[config.mk]
export PLATFORM = ihp-sg13g2
export DESIGN_NAME = nvram_access_arb
export DESIGN_NICKNAME = d
export VERILOG_FILES = /design/src/rtl/nvram_access_arb_pkg.sv /design/src/rtl/nvram_rr_arb.sv /design/src/rtl/nvram_access_arb.sv
export SDC_FILE = /design/constraint.sdc
export NUM_CORES = 1
export LEC_CHECK = 0
export ABC_AREA = 1
export BUFFER_PORTS_ARGS = -buffer_cell sg13g2_buf_4
export CORE_AREA = 20 20 124 127
export CTS_BUF_LIST = sg13g2_buf_8 sg13g2_buf_16
export DETAILED_ROUTE_END_ITERATION = 6
export DIE_AREA = 0 0 144 147
export PLACE_DENSITY_LB_ADDON = 0.1
export REMOVE_ABC_BUFFERS = 1
export SKIP_LAST_GASP = 1
export SLEW_MARGIN = 20
export SYNTH_ARGS = -nofsm -noshare
export SYNTH_HDL_FRONTEND = slang
export SYNTH_SLANG_ARGS = --single-unit
[constraint.sdc]
create_clock -name clk_i -period 1 [get_ports clk_i]
set_clock_uncertainty 0.2 [all_clocks]
set_input_delay 0.2 -clock clk_i [delete_from_list [all_inputs] [get_ports clk_i]]
set_output_delay 0.2 -clock clk_i [all_outputs]
set_load 0.02 [all_outputs]
[src/rtl/nvram_access_arb_pkg.sv]
// Shared definitions for the NVRAM access arbiter: default geometry and
// bus-cycle timing, sequencer state encoding and a small helper used to
// size the shared phase counter.
package nvram_access_arb_pkg;

   localparam int DEF_ADDR_W    = 13;
   localparam int DEF_DATA_W    = 8;
   localparam int DEF_SETUP_CYC = 1;
   localparam int DEF_PULSE_CYC = 3;
   localparam int DEF_HOLD_CYC  = 1;

   // The readback states only become reachable when the write-verify
   // feature is compiled in; the encoding stays the same either way.
   typedef enum logic [2:0] {
      ST_IDLE    = 3'd0,
      ST_SETUP   = 3'd1,
      ST_STROBE  = 3'd2,
      ST_HOLD    = 3'd3,
      ST_DONE    = 3'd4,
      ST_VSETUP  = 3'd5,
      ST_VSTROBE = 3'd6,
      ST_VHOLD   = 3'd7
   } seqState_t;

   function automatic int maxOf3(input int a, input int b, input int c);
      int m;
      m = (a > b) ? a : b;
      return (m > c) ? m : c;
   endfunction

endpackage

[src/rtl/nvram_rr_arb.sv]
// Two-way round-robin arbiter. Bit 0 is requester A, bit 1 is requester B.
// With both requesting, the one not served last wins; the pointer moves on
// every grant so a lone requester also hands priority to the other side.
module nvram_rr_arb (
   input  logic       clk_i,
   input  logic       rst_n,
   input  logic [1:0] req_i,
   input  logic       grantEn_i,
   output logic [1:0] gnt_o
);

   logic ptr_q;
   logic ptr_d;

   // Grant decode: one-hot, only while the sequencer can accept a cycle
   always_comb begin
      gnt_o = 2'b00;
      ptr_d = ptr_q;
      if (grantEn_i) begin
         case (req_i)
            2'b01:   gnt_o = 2'b01;
            2'b10:   gnt_o = 2'b10;
            2'b11:   gnt_o = ptr_q ? 2'b10 : 2'b01;
            default: gnt_o = 2'b00;
         endcase
      end
      if (gnt_o[0]) begin
         ptr_d = 1'b1;
      end else if (gnt_o[1]) begin
         ptr_d = 1'b0;
      end
   end

   // Pointer register: 0 favours A, which is where reset leaves it
   always_ff @(posedge clk_i or negedge rst_n) begin
      if (!rst_n) begin
         ptr_q <= 1'b0;
      end else begin
         ptr_q <= ptr_d;
      end
   end

endmodule

[src/rtl/nvram_access_arb.sv]
// Shares one async NVRAM between requester A (bus bridge) and requester B
// (SPI programmer). A round-robin grant starts a SETUP/STROBE/HOLD/DONE bus
// cycle; all strobes and bus outputs are registered.
// Optional feature macro NVRAM_VERIFY_EN: every write is followed by a
// readback phase whose mismatch sets the sticky vfy_fail flag.
module nvram_access_arb
   import nvram_access_arb_pkg::*;
#(
   parameter int ADDR_W    = DEF_ADDR_W,
   parameter int DATA_W    = DEF_DATA_W,
   parameter int SETUP_CYC = DEF_SETUP_CYC,
   parameter int PULSE_CYC = DEF_PULSE_CYC,
   parameter int HOLD_CYC  = DEF_HOLD_CYC
) (
   input  logic              clk_i,
   input  logic              rst_n,
   input  logic              a_req,
   input  logic              a_wr,
   input  logic [ADDR_W-1:0] a_addr,
   input  logic [DATA_W-1:0] a_wdata,
   output logic              a_ack,
   output logic [DATA_W-1:0] a_rdata,
   input  logic              b_req,
   input  logic              b_wr,
   input  logic [ADDR_W-1:0] b_addr,
   input  logic [DATA_W-1:0] b_wdata,
   output logic              b_ack,
   output logic [DATA_W-1:0] b_rdata,
   output logic [ADDR_W-1:0] mem_addr,
   output logic [DATA_W-1:0] mem_dq_o,
   output logic              mem_dq_oe,
   input  logic [DATA_W-1:0] mem_dq_i,
   output logic              nce,
   output logic              noe,
   output logic              nwe,
   output logic              busy
`ifdef NVRAM_VERIFY_EN
   ,
   output logic              vfy_fail,
   input  logic              vfy_clr
`endif
);

   localparam int MAX_CYC = maxOf3(SETUP_CYC, PULSE_CYC, HOLD_CYC);
   localparam int CNT_W   = $clog2(MAX_CYC + 1);
   localparam logic [CNT_W-1:0] SETUP_LD = CNT_W'(SETUP_CYC - 1);
   localparam logic [CNT_W-1:0] PULSE_LD = CNT_W'(PULSE_CYC - 1);
   localparam logic [CNT_W-1:0] HOLD_LD  = CNT_W'(HOLD_CYC - 1);

   seqState_t          state_q, state_d;
   logic [CNT_W-1:0]   cnt_q, cnt_d;
   logic               selB_q, selB_d;
   logic               wr_q, wr_d;
   logic [ADDR_W-1:0]  memAddr_q, memAddr_d;
   logic [DATA_W-1:0]  memDqO_q, memDqO_d;
   logic               memDqOe_q, memDqOe_d;
   logic               nce_q, nce_d;
   logic               noe_q, noe_d;
   logic               nwe_q, nwe_d;
   logic               aAck_q, aAck_d;
   logic               bAck_q, bAck_d;
   logic [DATA_W-1:0]  aRdata_q, aRdata_d;
   logic [DATA_W-1:0]  bRdata_q, bRdata_d;
   logic [1:0]         gnt;
   logic               cntDone;
   logic               inCycle;

   assign cntDone = (cnt_q == '0);

   nvram_rr_arb uArb (
      .clk_i     (clk_i),
      .rst_n     (rst_n),
      .req_i     ({b_req, a_req}),
      .grantEn_i (state_q == ST_IDLE),
      .gnt_o     (gnt)
   );

   // Sequencer: latch the granted request in IDLE, then step through the
   // timed phases, reloading the single down-counter on each phase entry
   always_comb begin
      state_d   = state_q;
      cnt_d     = cnt_q;
      selB_d    = selB_q;
      wr_d      = wr_q;
      memAddr_d = memAddr_q;
      memDqO_d  = memDqO_q;
      case (state_q)
         ST_IDLE: begin
            if (gnt != 2'b00) begin
               selB_d    = gnt[1];
               wr_d      = gnt[1] ? b_wr : a_wr;
               memAddr_d = gnt[1] ? b_addr : a_addr;
               memDqO_d  = gnt[1] ? b_wdata : a_wdata;
               state_d   = ST_SETUP;
               cnt_d     = SETUP_LD;
            end
         end
         ST_SETUP: begin
            if (cntDone) begin
               state_d = ST_STROBE;
               cnt_d   = PULSE_LD;
            end else begin
               cnt_d = cnt_q - 1'b1;
            end
         end
         ST_STROBE: begin
            if (cntDone) begin
               state_d = ST_HOLD;
               cnt_d   = HOLD_LD;
            end else begin
               cnt_d = cnt_q - 1'b1;
            end
         end
         ST_HOLD: begin
            if (cntDone) begin
`ifdef NVRAM_VERIFY_EN
               if (wr_q) begin
                  state_d = ST_VSETUP;
                  cnt_d   = SETUP_LD;
               end else begin
                  state_d = ST_DONE;
                  cnt_d   = '0;
               end
`else
               state_d = ST_DONE;
               cnt_d   = '0;
`endif
            end else begin
               cnt_d = cnt_q - 1'b1;
            end
         end
`ifdef NVRAM_VERIFY_EN
         ST_VSETUP: begin
            if (cntDone) begin
               state_d = ST_VSTROBE;
               cnt_d   = PULSE_LD;
            end else begin
               cnt_d = cnt_q - 1'b1;
            end
         end
         ST_VSTROBE: begin
            if (cntDone) begin
               state_d = ST_VHOLD;
               cnt_d   = HOLD_LD;
            end else begin
               cnt_d = cnt_q - 1'b1;
            end
         end
         ST_VHOLD: begin
            if (cntDone) begin
               state_d = ST_DONE;
               cnt_d   = '0;
            end else begin
               cnt_d = cnt_q - 1'b1;
            end
         end
`endif
         ST_DONE: begin
            state_d = ST_IDLE;
            cnt_d   = '0;
         end
         default: begin
            state_d = ST_IDLE;
            cnt_d   = '0;
         end
      endcase
   end

   // Bus outputs are decoded from the next state so they appear registered
   // from the edge that enters each phase; read data is taken on the edge
   // that leaves STROBE while noe is still low
   always_comb begin
      inCycle   = state_d inside {ST_SETUP, ST_STROBE, ST_HOLD,
                                  ST_VSETUP, ST_VSTROBE, ST_VHOLD};
      nce_d     = !inCycle;
      noe_d     = !(((state_d == ST_STROBE) && !wr_d) || (state_d == ST_VSTROBE));
      nwe_d     = !((state_d == ST_STROBE) && wr_d);
      memDqOe_d = wr_d && (state_d inside {ST_SETUP, ST_STROBE, ST_HOLD});
      aAck_d    = (state_d == ST_DONE) && !selB_d;
      bAck_d    = (state_d == ST_DONE) && selB_d;
      aRdata_d  = aRdata_q;
      bRdata_d  = bRdata_q;
      if ((state_q == ST_STROBE) && cntDone && !wr_q) begin
         if (selB_q) begin
            bRdata_d = mem_dq_i;
         end else begin
            aRdata_d = mem_dq_i;
         end
      end
   end

   // State and datapath registers; reset drops any cycle in flight at once
   always_ff @(posedge clk_i or negedge rst_n) begin
      if (!rst_n) begin
         state_q   <= ST_IDLE;
         cnt_q     <= '0;
         selB_q    <= 1'b0;
         wr_q      <= 1'b0;
         memAddr_q <= '1;
         memDqO_q  <= '0;
         memDqOe_q <= 1'b0;
         nce_q     <= 1'b1;
         noe_q     <= 1'b1;
         nwe_q     <= 1'b1;
         aAck_q    <= 1'b0;
         bAck_q    <= 1'b0;
         aRdata_q  <= '0;
         bRdata_q  <= '0;
      end else begin
         state_q   <= state_d;
         cnt_q     <= cnt_d;
         selB_q    <= selB_d;
         wr_q      <= wr_d;
         memAddr_q <= memAddr_d;
         memDqO_q  <= memDqO_d;
         memDqOe_q <= memDqOe_d;
         nce_q     <= nce_d;
         noe_q     <= noe_d;
         nwe_q     <= nwe_d;
         aAck_q    <= aAck_d;
         bAck_q    <= bAck_d;
         aRdata_q  <= aRdata_d;
         bRdata_q  <= bRdata_d;
      end
   end

`ifdef NVRAM_VERIFY_EN
   logic vfyFail_q, vfyFail_d;
   logic vfyHit;

   // Readback compare against the data still held on mem_dq_o; a mismatch
   // outranks a simultaneous clear so no failure is ever lost
   always_comb begin
      vfyHit    = (state_q == ST_VSTROBE) && cntDone && (mem_dq_i != memDqO_q);
      vfyFail_d = vfyFail_q;
      if (vfyHit) begin
         vfyFail_d = 1'b1;
      end else if (vfy_clr) begin
         vfyFail_d = 1'b0;
      end
   end

   // Sticky verify-failure flag
   always_ff @(posedge clk_i or negedge rst_n) begin
      if (!rst_n) begin
         vfyFail_q <= 1'b0;
      end else begin
         vfyFail_q <= vfyFail_d;
      end
   end

   assign vfy_fail = vfyFail_q;
`endif

   assign mem_addr  = memAddr_q;
   assign mem_dq_o  = memDqO_q;
   assign mem_dq_oe = memDqOe_q;
   assign nce       = nce_q;
   assign noe       = noe_q;
   assign nwe       = nwe_q;
   assign a_ack     = aAck_q;
   assign b_ack     = bAck_q;
   assign a_rdata   = aRdata_q;
   assign b_rdata   = bRdata_q;
   assign busy      = (state_q != ST_IDLE);

endmodule

==> impl_metrics.env, run 1 <==
export IMPL_yosysTopAreaCell="dfrbpq_1"
export IMPL_clockBufferDepth=2
export IMPL_crit_path_top_delay_cell="dfrbpq_2"
export IMPL_drt_iter0_drc=77
export IMPL_fill_cells=538
export IMPL_arrival_ps=1000
export IMPL_wl_metal2_um=5030
export IMPL_yosysUniqueCellTypes=17
export IMPL_synth_comb_area_leader="simple AND/OR/NAND/NOR gates"
export IMPL_clock_latency_ps=170
export IMPL_slew_viol_final=0
export IMPL_drtPass1Iterations=4
export IMPL_finish_utilization_pct=65.9
export IMPL_synth_top_cell_area_share_pct=59.5
export IMPL_final_setup_tns_ps=-5860
export IMPL_place_congestion=0.573
export IMPL_rsz0062_at_grt="yes"
export IMPL_cts_tree="built"
export IMPL_slew_headroom_pct=90.7
export IMPL_cts_root_buf="buf_8"
export IMPL_violations="negative setup slack"
export IMPL_worstSetupStartpointType="flop"
export IMPL_regArea_sq_mm=0.00251
export IMPL_avgViaCountPerCell=5.04
export IMPL_worst_slack_ps=-154
export IMPL_num_rows=27
export IMPL_period_share_pct=115
export IMPL_ir_drop_uv=18700
export IMPL_wire_per_inst_um=23.3
export IMPL_wl_metal4_um=69
export IMPL_start_util_pct=39.7
export IMPL_synthCells=260
export IMPL_leakagePower_uw=0.291
export IMPL_die_h_um=147
export IMPL_clk_pin_slew_ps=30
export IMPL_synth_seq_cells=51
export IMPL_core_area_sq_mm=0.0106
export IMPL_crit_chain="nor3_2 -> nand2_2 -> nand2_2 -> buf_8 -> buf_16 -> nand3_1 -> o21ai_1"
export IMPL_tap_cells=0
export IMPL_setup_violations=50
export IMPL_hold_class="in -> reg"
export IMPL_syn_avg_cell_area_sq_um=16.1
export IMPL_crit_top_cell="nand2_2"
export IMPL_synth_compound_area_share_pct=11.5
export IMPL_grt_pass1_vias=2370
export IMPL_post_place_ws_ps=-207
export IMPL_final_cells=424
export IMPL_multi_input_area_sq_mm=0.00159
export IMPL_synth_common_cells="63 x nand2_1, 51 x dfrbpq_1, 38 x o21ai_1"
export IMPL_drv_fanout=0
export IMPL_max_cap_violations=0
export IMPL_power_density_mw_per_mm2=1460
export IMPL_yosysSeqAreaShare_pct=59.5
export IMPL_num_vias=2138
export IMPL_num_nets_final=477
export IMPL_grt_max_degree=9
export IMPL_ys_warn_count=1
export IMPL_synthXorXnorAreaFrac_pct=0
export IMPL_htreeDepth=3
export IMPL_worstMarginPinSlew_ps=233
export IMPL_cts_inserted_buffers=9
export IMPL_ys_flop_type="dfrbpq_1"
export IMPL_grtUsageTotal_pct=6.49
export IMPL_worstPathMaxFanout=5
export IMPL_routed_wl_um=9880
export IMPL_yosysMostFrequentCell="nand2_1"
export IMPL_areaGrowthSynthToFinish_pct=66.0
export IMPL_hpwl_um=7850
export IMPL_die_w_um=144
export IMPL_final_hold_violation_count=0
export IMPL_max_freq_ghz=0.867
export IMPL_io_buffers=99
export IMPL_cts_sinks=51
export IMPL_worst_endpoint_required_ps=850
export IMPL_grt_pass1_wl_um=15200
export IMPL_wl_metal3_um=4790
export IMPL_drive_above_1_share_pct=48.6
export IMPL_place_area_sq_mm=0.00606
export IMPL_detail_route_antenna_nets=0
export IMPL_fin_crit_ps=1150
export IMPL_diodes=0
export IMPL_die_area_sq_mm=0.0212
export IMPL_grt_overflow=0
export IMPL_grt_antenna_before_repair=0
export IMPL_muxShareOfSynthArea_pct=0.432
export IMPL_syn_cell_area_sq_mm=0.00420
export IMPL_synthSimpleGateAreaFrac_pct=22.4
export IMPL_synth_area_leaders="dfrbpq_1 60%, nand2_1 11%, o21ai_1 8.2%"
export IMPL_max_stage_delay_ps=210
export IMPL_cts_hold_repair_buffers=0
export IMPL_crit_type="reg -> reg"
export IMPL_cp_end_kind="flop"
export IMPL_io_pins=100
export IMPL_outcome="finished with violations"
export IMPL_post_place_cells=399
export IMPL_drc=0
export IMPL_design_area_sq_mm=0.00697
## state kept, by name, indices dropped and copies added, names as in the netlist
| name | cells |
|---|---|
| uArb.ptr_q | 1 |
| wr_q | 1 |
| b_ack | 1 |
| mem_dq_o | 8 |
| cnt_q | 2 |
| selB_q | 1 |
| b_rdata | 8 |
| state_q | 3 |
| a_rdata | 8 |
| noe | 1 |
| nwe | 1 |
| nce | 1 |
| a_ack | 1 |
| mem_addr | 13 |
| mem_dq_oe | 1 |
## power breakdown
part / internal, uW / total [uW] / switching [uW]
sequential: 4150 / 4480 / 324
clock: 677 / 1170 / 498
combinational: 2450 / 4520 / 2070
## final timing paths
check,from,to,slack [ps],cells after the start
min reg2reg,a_rdata[0]$_DFFE_PN0P_,a_rdata[0]$_DFFE_PN0P_,90,2
max reg2reg,state_q[1]$_DFF_PN0_,mem_addr[11]$_DFFE_PN1P_,-150,7
max in group asynchronous,rst_n,b_rdata[3]$_DFFE_PN0P_,250,2
max,state_q[1]$_DFF_PN0_,mem_addr[11]$_DFFE_PN1P_,-150,7
min,mem_dq_i[4],b_rdata[4]$_DFFE_PN0P_,20,3
min in group asynchronous,rst_n,mem_addr[1]$_DFFE_PN1P_,50,1
## cell type report
type / instances / share of cell area, %
inverter: 33 / 2.73
timing repair buffer: 158 / 35.0
clock inverter: 5 / 0.391
multi-input combinational: 168 / 22.9
sequential: 51 / 36.0
clock buffer: 9 / 3.05
## per-layer routing
metal | share of wire (%) | global-route usage, %
Metal5 | 0 | 0
Metal4 | 0.70 | 0
Metal3 | 48 | 11.2
Metal2 | 51 | 15.2
## worst max-delay path, delay by kind of cell, from the launching register on
kind,cells,cell delay [ps]
buf+inv,2,170
simple gates,4,400
flops,1,210
compound gates,1,50
## metrics by stage
stage	total power [uW]	hold slack (ps)
3_5_place_dp	8110	82.7
4_1_cts	9940	5.26
3_3_place_gp	8040	79.3
2_1_floorplan	6120	85.9
5_1_grt	10700	8.84
6_report	10200	17.3
## kinds of logic after synthesis
group,Yosys count
compound gates,53
buf+inv,41
flops,51
mux,1
simple gates,114
## placed cells by master (no fill, tap or decap), types with 2 or more instances in the layout
master,count
buf_16,7
nand2b_2,2
nor2b_2,2
nand3_1,17
inv_1,34
nor2_1,11
dfrbpq_2,5
nor2b_1,3
buf_8,25
a21oi_2,5
nor2_2,10
buf_2,8
buf_4,103
a21oi_1,10
buf_1,24
nand2_2,33
o21ai_1,38
inv_2,3
nand2_1,34
dfrbpq_1,46
## what timing repair did
action                     in CTS  in global routing
setup endpoints to repair      51                 52
pin swaps                      14                 27
resized for setup              53                 37
setup buffers                   9                  6
hold endpoints to repair        0                  0
Power figures use the tool's default switching activity.
==> run 2: changes to the inputs <==
- ABC_AREA: 1 -> default
- SKIP_LAST_GASP: 1 -> default
==> run 2 against run 1 <==
  * The flow still finishes with violations (negative setup slack)
  * Largest power group is now registers
  * Highest routed layer unchanged
  * First-iteration DRC count down 17%
  * Final cell count decreased by 18%
  * Area after synthesis hardly changed
  * Clock-buffer cell count unchanged
  * Clock power barely moved
  * Combinational power decreased by 18%
  * Global-route usage fell by 0.84 points
==> impl_metrics.env, run 2 <==
export IMPL_num_rows=27
export IMPL_crit_type="reg -> reg"
export IMPL_die_area_sq_mm=0.0212
export IMPL_yosysTopAreaCell="dfrbpq_1"
export IMPL_ys_warn_count=1
export IMPL_crit_path_top_delay_cell="dfrbpq_2"
export IMPL_synth_top_cell_area_share_pct=59.5
export IMPL_syn_cell_area_sq_mm=0.00420
export IMPL_worst_endpoint_required_ps=860
export IMPL_drive_above_1_share_pct=42.2
export IMPL_worstSetupStartpointType="flop"
export IMPL_hold_class="in -> reg"
export IMPL_max_freq_ghz=0.809
export IMPL_cts_inserted_buffers=9
export IMPL_max_stage_delay_ps=190
export IMPL_synth_common_cells="51 x dfrbpq_1, 47 x mux2_1, 19 x inv_1, 19 x nand2_1, 17 x o21ai_1"
export IMPL_yosysMostFrequentCell="dfrbpq_1"
export IMPL_worstMarginPinSlew_ps=209
export IMPL_clk_pin_slew_ps=30
export IMPL_leakagePower_uw=0.320
export IMPL_cts_tree="built"
export IMPL_wl_metal3_um=3890
export IMPL_grt_pass1_wl_um=13000
export IMPL_yosysUniqueCellTypes=24
export IMPL_largest_register_ffs=13
export IMPL_grt_overflow=0
export IMPL_clock_latency_ps=170
export IMPL_final_hold_violation_count=0
export IMPL_crit_chain="nor3_2 -> and3_2 -> buf_8 -> buf_8 -> mux2_1 -> mux2_1"
export IMPL_synth_seq_cells=51
export IMPL_wl_metal2_um=4600
export IMPL_syn_avg_cell_area_sq_um=21.9
export IMPL_grtUsageTotal_pct=5.65
export IMPL_path_buf_inv=2
export IMPL_core_area_sq_mm=0.0106
export IMPL_drt_iter0_drc=64
export IMPL_synth_area_leaders="dfrbpq_1 59%, mux2_1 20%, o21ai_1 3.7%"
export IMPL_setup_violations=51
export IMPL_cts_sinks=51
export IMPL_p_total_uw=9300
export IMPL_die_h_um=147
export IMPL_die_w_um=144
export IMPL_worst_slack_ps=-237
export IMPL_hpwl_um=7190
export IMPL_areaGrowthSynthToFinish_pct=52.3
export IMPL_final_common_cell="buf_4"
export IMPL_period_share_pct=124
export IMPL_r2r_start="state_q[1]$_DFF_PN0_"
export IMPL_fin_crit_ps=1240
export IMPL_drc=0
export IMPL_grt_max_degree=9
export IMPL_synthCells=192
export IMPL_io_buffers=99
export IMPL_ys_flop_type="dfrbpq_1"
export IMPL_startpoint="state_q[1]$_DFF_PN0_"
export IMPL_place_congestion=0.580
export IMPL_num_nets_final=399
export IMPL_grt_pass1_vias=1897
export IMPL_yosysSeqAreaShare_pct=59.5
export IMPL_max_cap_violations=0
export IMPL_ir_drop_uv=15100
export IMPL_rsz0062_at_grt="yes"
export IMPL_slew_viol_final=0
export IMPL_arrival_ps=1090
export IMPL_routed_wl_um=8500
export IMPL_num_vias=1738
export IMPL_fill_cells=552
export IMPL_wire_per_inst_um=24.6
export IMPL_detail_route_antenna_nets=0
export IMPL_start_util_pct=39.7
export IMPL_grt_antenna_before_repair=0
export IMPL_io_pins=100
export IMPL_wl_metal4_um=9
export IMPL_drv_fanout=0
export IMPL_outcome="finished with violations"
export IMPL_hp_start="mem_dq_i[3]"
export IMPL_diodes=0
export IMPL_cp_end_kind="flop"
export IMPL_drtPass1Iterations=4
export IMPL_power_density_mw_per_mm2=1450
export IMPL_slew_headroom_pct=91.7
export IMPL_clockBufferDepth=2
export IMPL_htreeDepth=3
export IMPL_tap_cells=0
export IMPL_final_cell_mix="103 x buf_4, 49 x dfrbpq_1, 47 x mux2_1"
export IMPL_worstPathMaxFanout=7
export IMPL_cts_hold_repair_buffers=0
export IMPL_cts_root_buf="buf_8"
export IMPL_avgViaCountPerCell=5.02
export IMPL_cpLargestDelayFamily="simple AND/OR/NAND/NOR gates"
export IMPL_fin_hold_ws_ps=21.0
export IMPL_violations="negative setup slack"
==> run 2: cell types whose count changed after synthesis, moves of 2 or more <==
cell | before | now
or2_1 | 0 | 3
mux2_1 | 1 | 47
a21oi_1 | 15 | 6
nor2_1 | 15 | 4
and2_1 | 0 | 3
buf_8 | 0 | 3
inv_1 | 33 | 19
nand2_2 | 4 | 1
nand2_1 | 63 | 19
nand3_1 | 17 | 3
nand2b_2 | 2 | 0
buf_2 | 4 | 2
o21ai_1 | 38 | 17
nor2_2 | 6 | 0
==> run 2: cell type report <==
cell class,count,area (sq um),share of cell area (%)
sequential,51,2500,39.1
timing repair buffer,148,2090,32.6
multi-input combinational,113,1460,22.8
clock buffer,9,212,3.32
inverter,20,111,1.73
clock inverter,5,27.2,0.425
==> run 2: metrics by stage <==
step | std cells | utilization, % | setup WS [ps] | area, sq um | setup TNS (ps)
3_3_place_gp | 328 | 57.3 | -251 | 6060 | -10300
5_1_grt | 346 | 60.5 | -285 | 6400 | -12330
2_1_floorplan | 184 | - | -803 | 4050 | -24060
6_report | 346 | 60.5 | -237 | 6400 | -9430
4_1_cts | 346 | 60.2 | -240 | 6370 | -9690
3_5_place_dp | 328 | 57.3 | -284 | 6060 | -10860
==> run 2: where the power goes <==
group	total (uW)	internal (uW)	switching, uW
combinational	3690	2130	1560
sequential	4440	4120	321
clock	1170	677	496
==> run 2: repair_timing <==
action / CTS / global route
pin swaps: 4 / 0
resized for setup: 9 / 3
setup buffers: 4 / 0
cloned: 0 / 0
setup endpoints to repair: 51 / 51
==> run 2: logic make-up (layout without fill, tap and decap cells) <==
kind of cell / Yosys count / count (layout) / share of synthesized area (%)
buf+inv: 28 / 182 / 6.35
compound gates: 24 / 24 / 5.27
flops: 51 / 51 / 59.5
mux: 48 / 48 / 20.8
simple gates: 41 / 41 / 8.16
==> run 2: metal layers <==
layer | vias up | share of wire, % | track usage [%]
Metal4 | 0 | 0.11 | 0
Metal3 | 4 | 46 | 9.19
Metal1 | 989 | - | -
Metal5 | - | 0 | 0
Metal2 | 745 | 54 | 14.0
==> run 2: worst paths after layout <==
path / to / slack [ps] / depth (start not counted)
max in group asynchronous: b_rdata[3]$_DFFE_PN0P_ / 330 / 3
min reg2reg: mem_addr[0]$_DFFE_PN1P_ / 80 / 2
max: mem_dq_o[4]$_DFFE_PN0P_ / -240 / 6
min: a_rdata[3]$_DFFE_PN0P_ / 20 / 2
min in group asynchronous: mem_dq_o[2]$_DFFE_PN0P_ / 50 / 1
max reg2reg: mem_dq_o[4]$_DFFE_PN0P_ / -240 / 6
==> run 3: changes to the inputs <==
- ABC_AREA: default -> 1
- CORE_AREA: 20 20 124 127 -> 20 20 120 123
- DIE_AREA: 0 0 144 147 -> 0 0 140 143
- SYNTH_HIERARCHICAL: default -> 1
==> run 3 against run 2 <==
  * The run still ends with negative setup slack unresolved
  * Wire length increased by 19%
  * Global-route usage increased by 1.4 points
  * Sequential power decreased by 1%
  * Non-clock buffer count increased by 26
  * Fmax decreased by 7.7%
  * Clock-buffer cell count unchanged
  * Register-to-register slack got worse by 100 ps
  * Area after synthesis increased by 3.2%
  * Synthesized cell count increased by 42%
  * Flip-flop and latch count unchanged
  * Sequential share of layout area decreased by 2.4 points
  * Largest cell class unchanged
  * Largest power group unchanged
==> impl_metrics.env, run 3 <==
export IMPL_combPwrFrac_pct=42.6
export IMPL_yosysUniqueCellTypes=20
export IMPL_worstPathMaxFanout=8
export IMPL_routed_wl_um=10100
export IMPL_yosysMostFrequentCell="nand2_1"
export IMPL_power_density_mw_per_mm2=1420
export IMPL_drtPass1Iterations=4
export IMPL_syn_avg_cell_area_sq_um=15.9
export IMPL_synth_comb_area_leader="simple AND/OR/NAND/NOR gates"
export IMPL_grtUsageTotal_pct=7.02
export IMPL_outcome="finished with violations"
export IMPL_synth_common_cells="67 x nand2_1, 51 x dfrbpq_1, 31 x o21ai_1"
export IMPL_clk_pin_slew_ps=30
export IMPL_cts_root_buf="buf_8"
export IMPL_leakagePower_uw=0.244
export IMPL_cpLargestDelayFamily="buffers and inverters"
export IMPL_grt_antenna_before_repair=0
export IMPL_ys_warn_count=4
export IMPL_synthSimpleGateAreaFrac_pct=25.5
export IMPL_cts_sinks=51
export IMPL_ys_flop_type="dfrbpq_1"
export IMPL_rsz0062_at_grt="yes"
export IMPL_num_rows=26
export IMPL_fin_crit_ps=1340
export IMPL_drive_above_1_share_pct=36.4
export IMPL_num_nets_final=501
export IMPL_max_stage_delay_ps=190
export IMPL_io_pins=100
export IMPL_post_place_ws_ps=-461
export IMPL_muxShareOfSynthArea_pct=0.460
export IMPL_period_share_pct=134
export IMPL_setup_violations=51
export IMPL_yosysSeqAreaShare_pct=57.6
export IMPL_final_cells=448
export IMPL_place_area_sq_mm=0.00628
export IMPL_synth_top_cell_area_share_pct=57.6
export IMPL_num_vias=2262
export IMPL_design_area_sq_mm=0.00682
export IMPL_io_buffers=99
export IMPL_max_freq_ghz=0.747
export IMPL_drc=0
export IMPL_hold_class="in -> reg"
export IMPL_arrival_ps=1180
export IMPL_worstMarginPinSlew_ps=280
export IMPL_p_clk_share_pct=12.1
export IMPL_diodes=0
export IMPL_clock_latency_ps=170
export IMPL_largest_register_ffs=13
export IMPL_detail_route_antenna_nets=0
export IMPL_cp_end_kind="flop"
export IMPL_tap_cells=0
export IMPL_cts_tree="built"
export IMPL_hpwl_um=8240
export IMPL_crit_type="reg -> reg"
export IMPL_synth_seq_cells=51
export IMPL_max_cap_violations=0
export IMPL_seq_power_share_pct=45.3
export IMPL_place_congestion=0.551
export IMPL_final_common_cell="buf_4"
export IMPL_p_int_uw=6870
export IMPL_crit_chain="nor3_2 -> buf_2 -> nand2_2 -> a21oi_2 -> buf_8 -> buf_8 -> buf_2 -> nor2b_1 -> a21oi_1 -> nand2_1 -> o21ai_1"
export IMPL_finish_utilization_pct=69.5
export IMPL_grt_pass1_wl_um=15300
export IMPL_path_buf_inv=4
export IMPL_synthCells=273
export IMPL_core_area_sq_mm=0.00981
export IMPL_slew_viol_final=0
export IMPL_wire_per_inst_um=22.5
export IMPL_swShare_pct=28.9
export IMPL_grt_overflow=0
export IMPL_slew_headroom_pct=88.8
export IMPL_die_area_sq_mm=0.0200
export IMPL_post_place_cells=423
export IMPL_avgViaCountPerCell=5.05
export IMPL_die_w_um=140
export IMPL_crit_path_top_delay_cell="dfrbpq_2"
export IMPL_final_hold_violation_count=0
export IMPL_worst_slack_ps=-339
export IMPL_worst_endpoint_required_ps=850
export IMPL_grt_pass1_vias=2377
export IMPL_areaGrowthSynthToFinish_pct=57.1
export IMPL_violations="negative setup slack"
export IMPL_yosysTopAreaCell="dfrbpq_1"
export IMPL_cts_inserted_buffers=9
export IMPL_synth_area_leaders="dfrbpq_1 58%, nand2_1 11%, o21ai_1 6.5%"
export IMPL_start_util_pct=44.2
export IMPL_die_h_um=143
export IMPL_synthXorXnorAreaFrac_pct=0
export IMPL_htreeDepth=3
export IMPL_switchingPower_uw=2790
export IMPL_synth_compound_area_share_pct=9.87
export IMPL_drv_fanout=0
export IMPL_clockBufferDepth=2
export IMPL_ir_drop_uv=12800
export IMPL_final_cell_mix="103 x buf_4, 64 x nand2_1, 50 x dfrbpq_1"
export IMPL_fill_cells=495
export IMPL_syn_cell_area_sq_mm=0.00434
export IMPL_worstSetupStartpointType="flop"
export IMPL_drt_iter0_drc=90
export IMPL_grt_max_degree=9
export IMPL_fin_hold_ws_ps=11.2
==> run 3: cell count changes after synthesis, sizes merged, moves of 3 or more <==
cell    delta
nand3     +20
nor2b     +16
nor2       +5
a21oi      +9
or2        -3
nand2     +51
o21ai     +14
buf        +5
mux2      -47
inv        +6
nand2b     +8
==> run 3: area by class of cell <==
type                    instances  area [sq um]  share of cell area (%)
flip-flops and latches         51          2500                    36.7
multi-input cells             183          1620                    23.7
clock inverters                 5          27.2                   0.399
clock buffers                   9           212                    3.11
inverters                      26           149                    2.18
repair buffers                174          2310                    33.9
==> run 3: path summary, 6_finish.rpt <==
check	slack, ps	end	startpoint	depth (start not counted)
setup / recovery	-340	mem_addr[5]$_DFFE_PN1P_	state_q[0]$_DFF_PN0_	11
max in group asynchronous	40	b_rdata[5]$_DFFE_PN0P_	rst_n	4
min in group asynchronous	50	mem_dq_o[1]$_DFFE_PN0P_	rst_n	1
setup reg to reg	-340	mem_addr[5]$_DFFE_PN1P_	state_q[0]$_DFF_PN0_	11
hold reg to reg	90	b_rdata[5]$_DFFE_PN0P_	b_rdata[5]$_DFFE_PN0P_	2
hold / removal	10	b_rdata[5]$_DFFE_PN0P_	mem_dq_i[5]	3
==> run 3: tightest hold or removal path: cells and delay by family <==
kind | cells | cell delay (ps)
buffers and inverters | 1 | 60
and+or+nand+nor | 2 | 80
==> run 3: metal layers <==
layer | wire [um] | GRT usage (%) | share of wire (%)
Metal2 | 5460 | 17.8 | 54
Metal4 | 97 | 0 | 0.96
Metal3 | 4520 | 11.1 | 45
Metal5 | 0 | 0 | 0
==> run 3: metrics by stage <==
stage / power (uW) / setup TNS (ps)
2_1_floorplan: 6110 / -57770
3_3_place_gp: 8130 / -13690
3_5_place_dp: 8230 / -18690
4_1_cts: 9610 / -13290
5_1_grt: 10200 / -17540
6_report: 9650 / -13450
==> run 3: cell families after synthesis <==
family,count (synthesis)
buffers and inverters,39
multiplexers,1
flip-flops,51
AND/OR/NAND/NOR,135
AO/OA/AOI/OAI,47
==> run 3: what timing repair did <==
action,4_1_cts,5_1_grt
pin swaps,3,5
hold endpoints to repair,1,3
resized for setup,26,9
setup buffers,3,4
setup endpoints to repair,51,52
hold buffers,1,3
==> run 3: power by group through the flow <==
stage / clock network (uW) / logic (uW) / registers, uW
after floorplan: 0 / 1470 / 4650
after CTS: 1200 / 4030 / 4380
after global placement: 0 / 3760 / 4370
final: 1170 / 4110 / 4380
after detailed placement: 0 / 3830 / 4390
after global routing: 1270 / 4490 / 4440
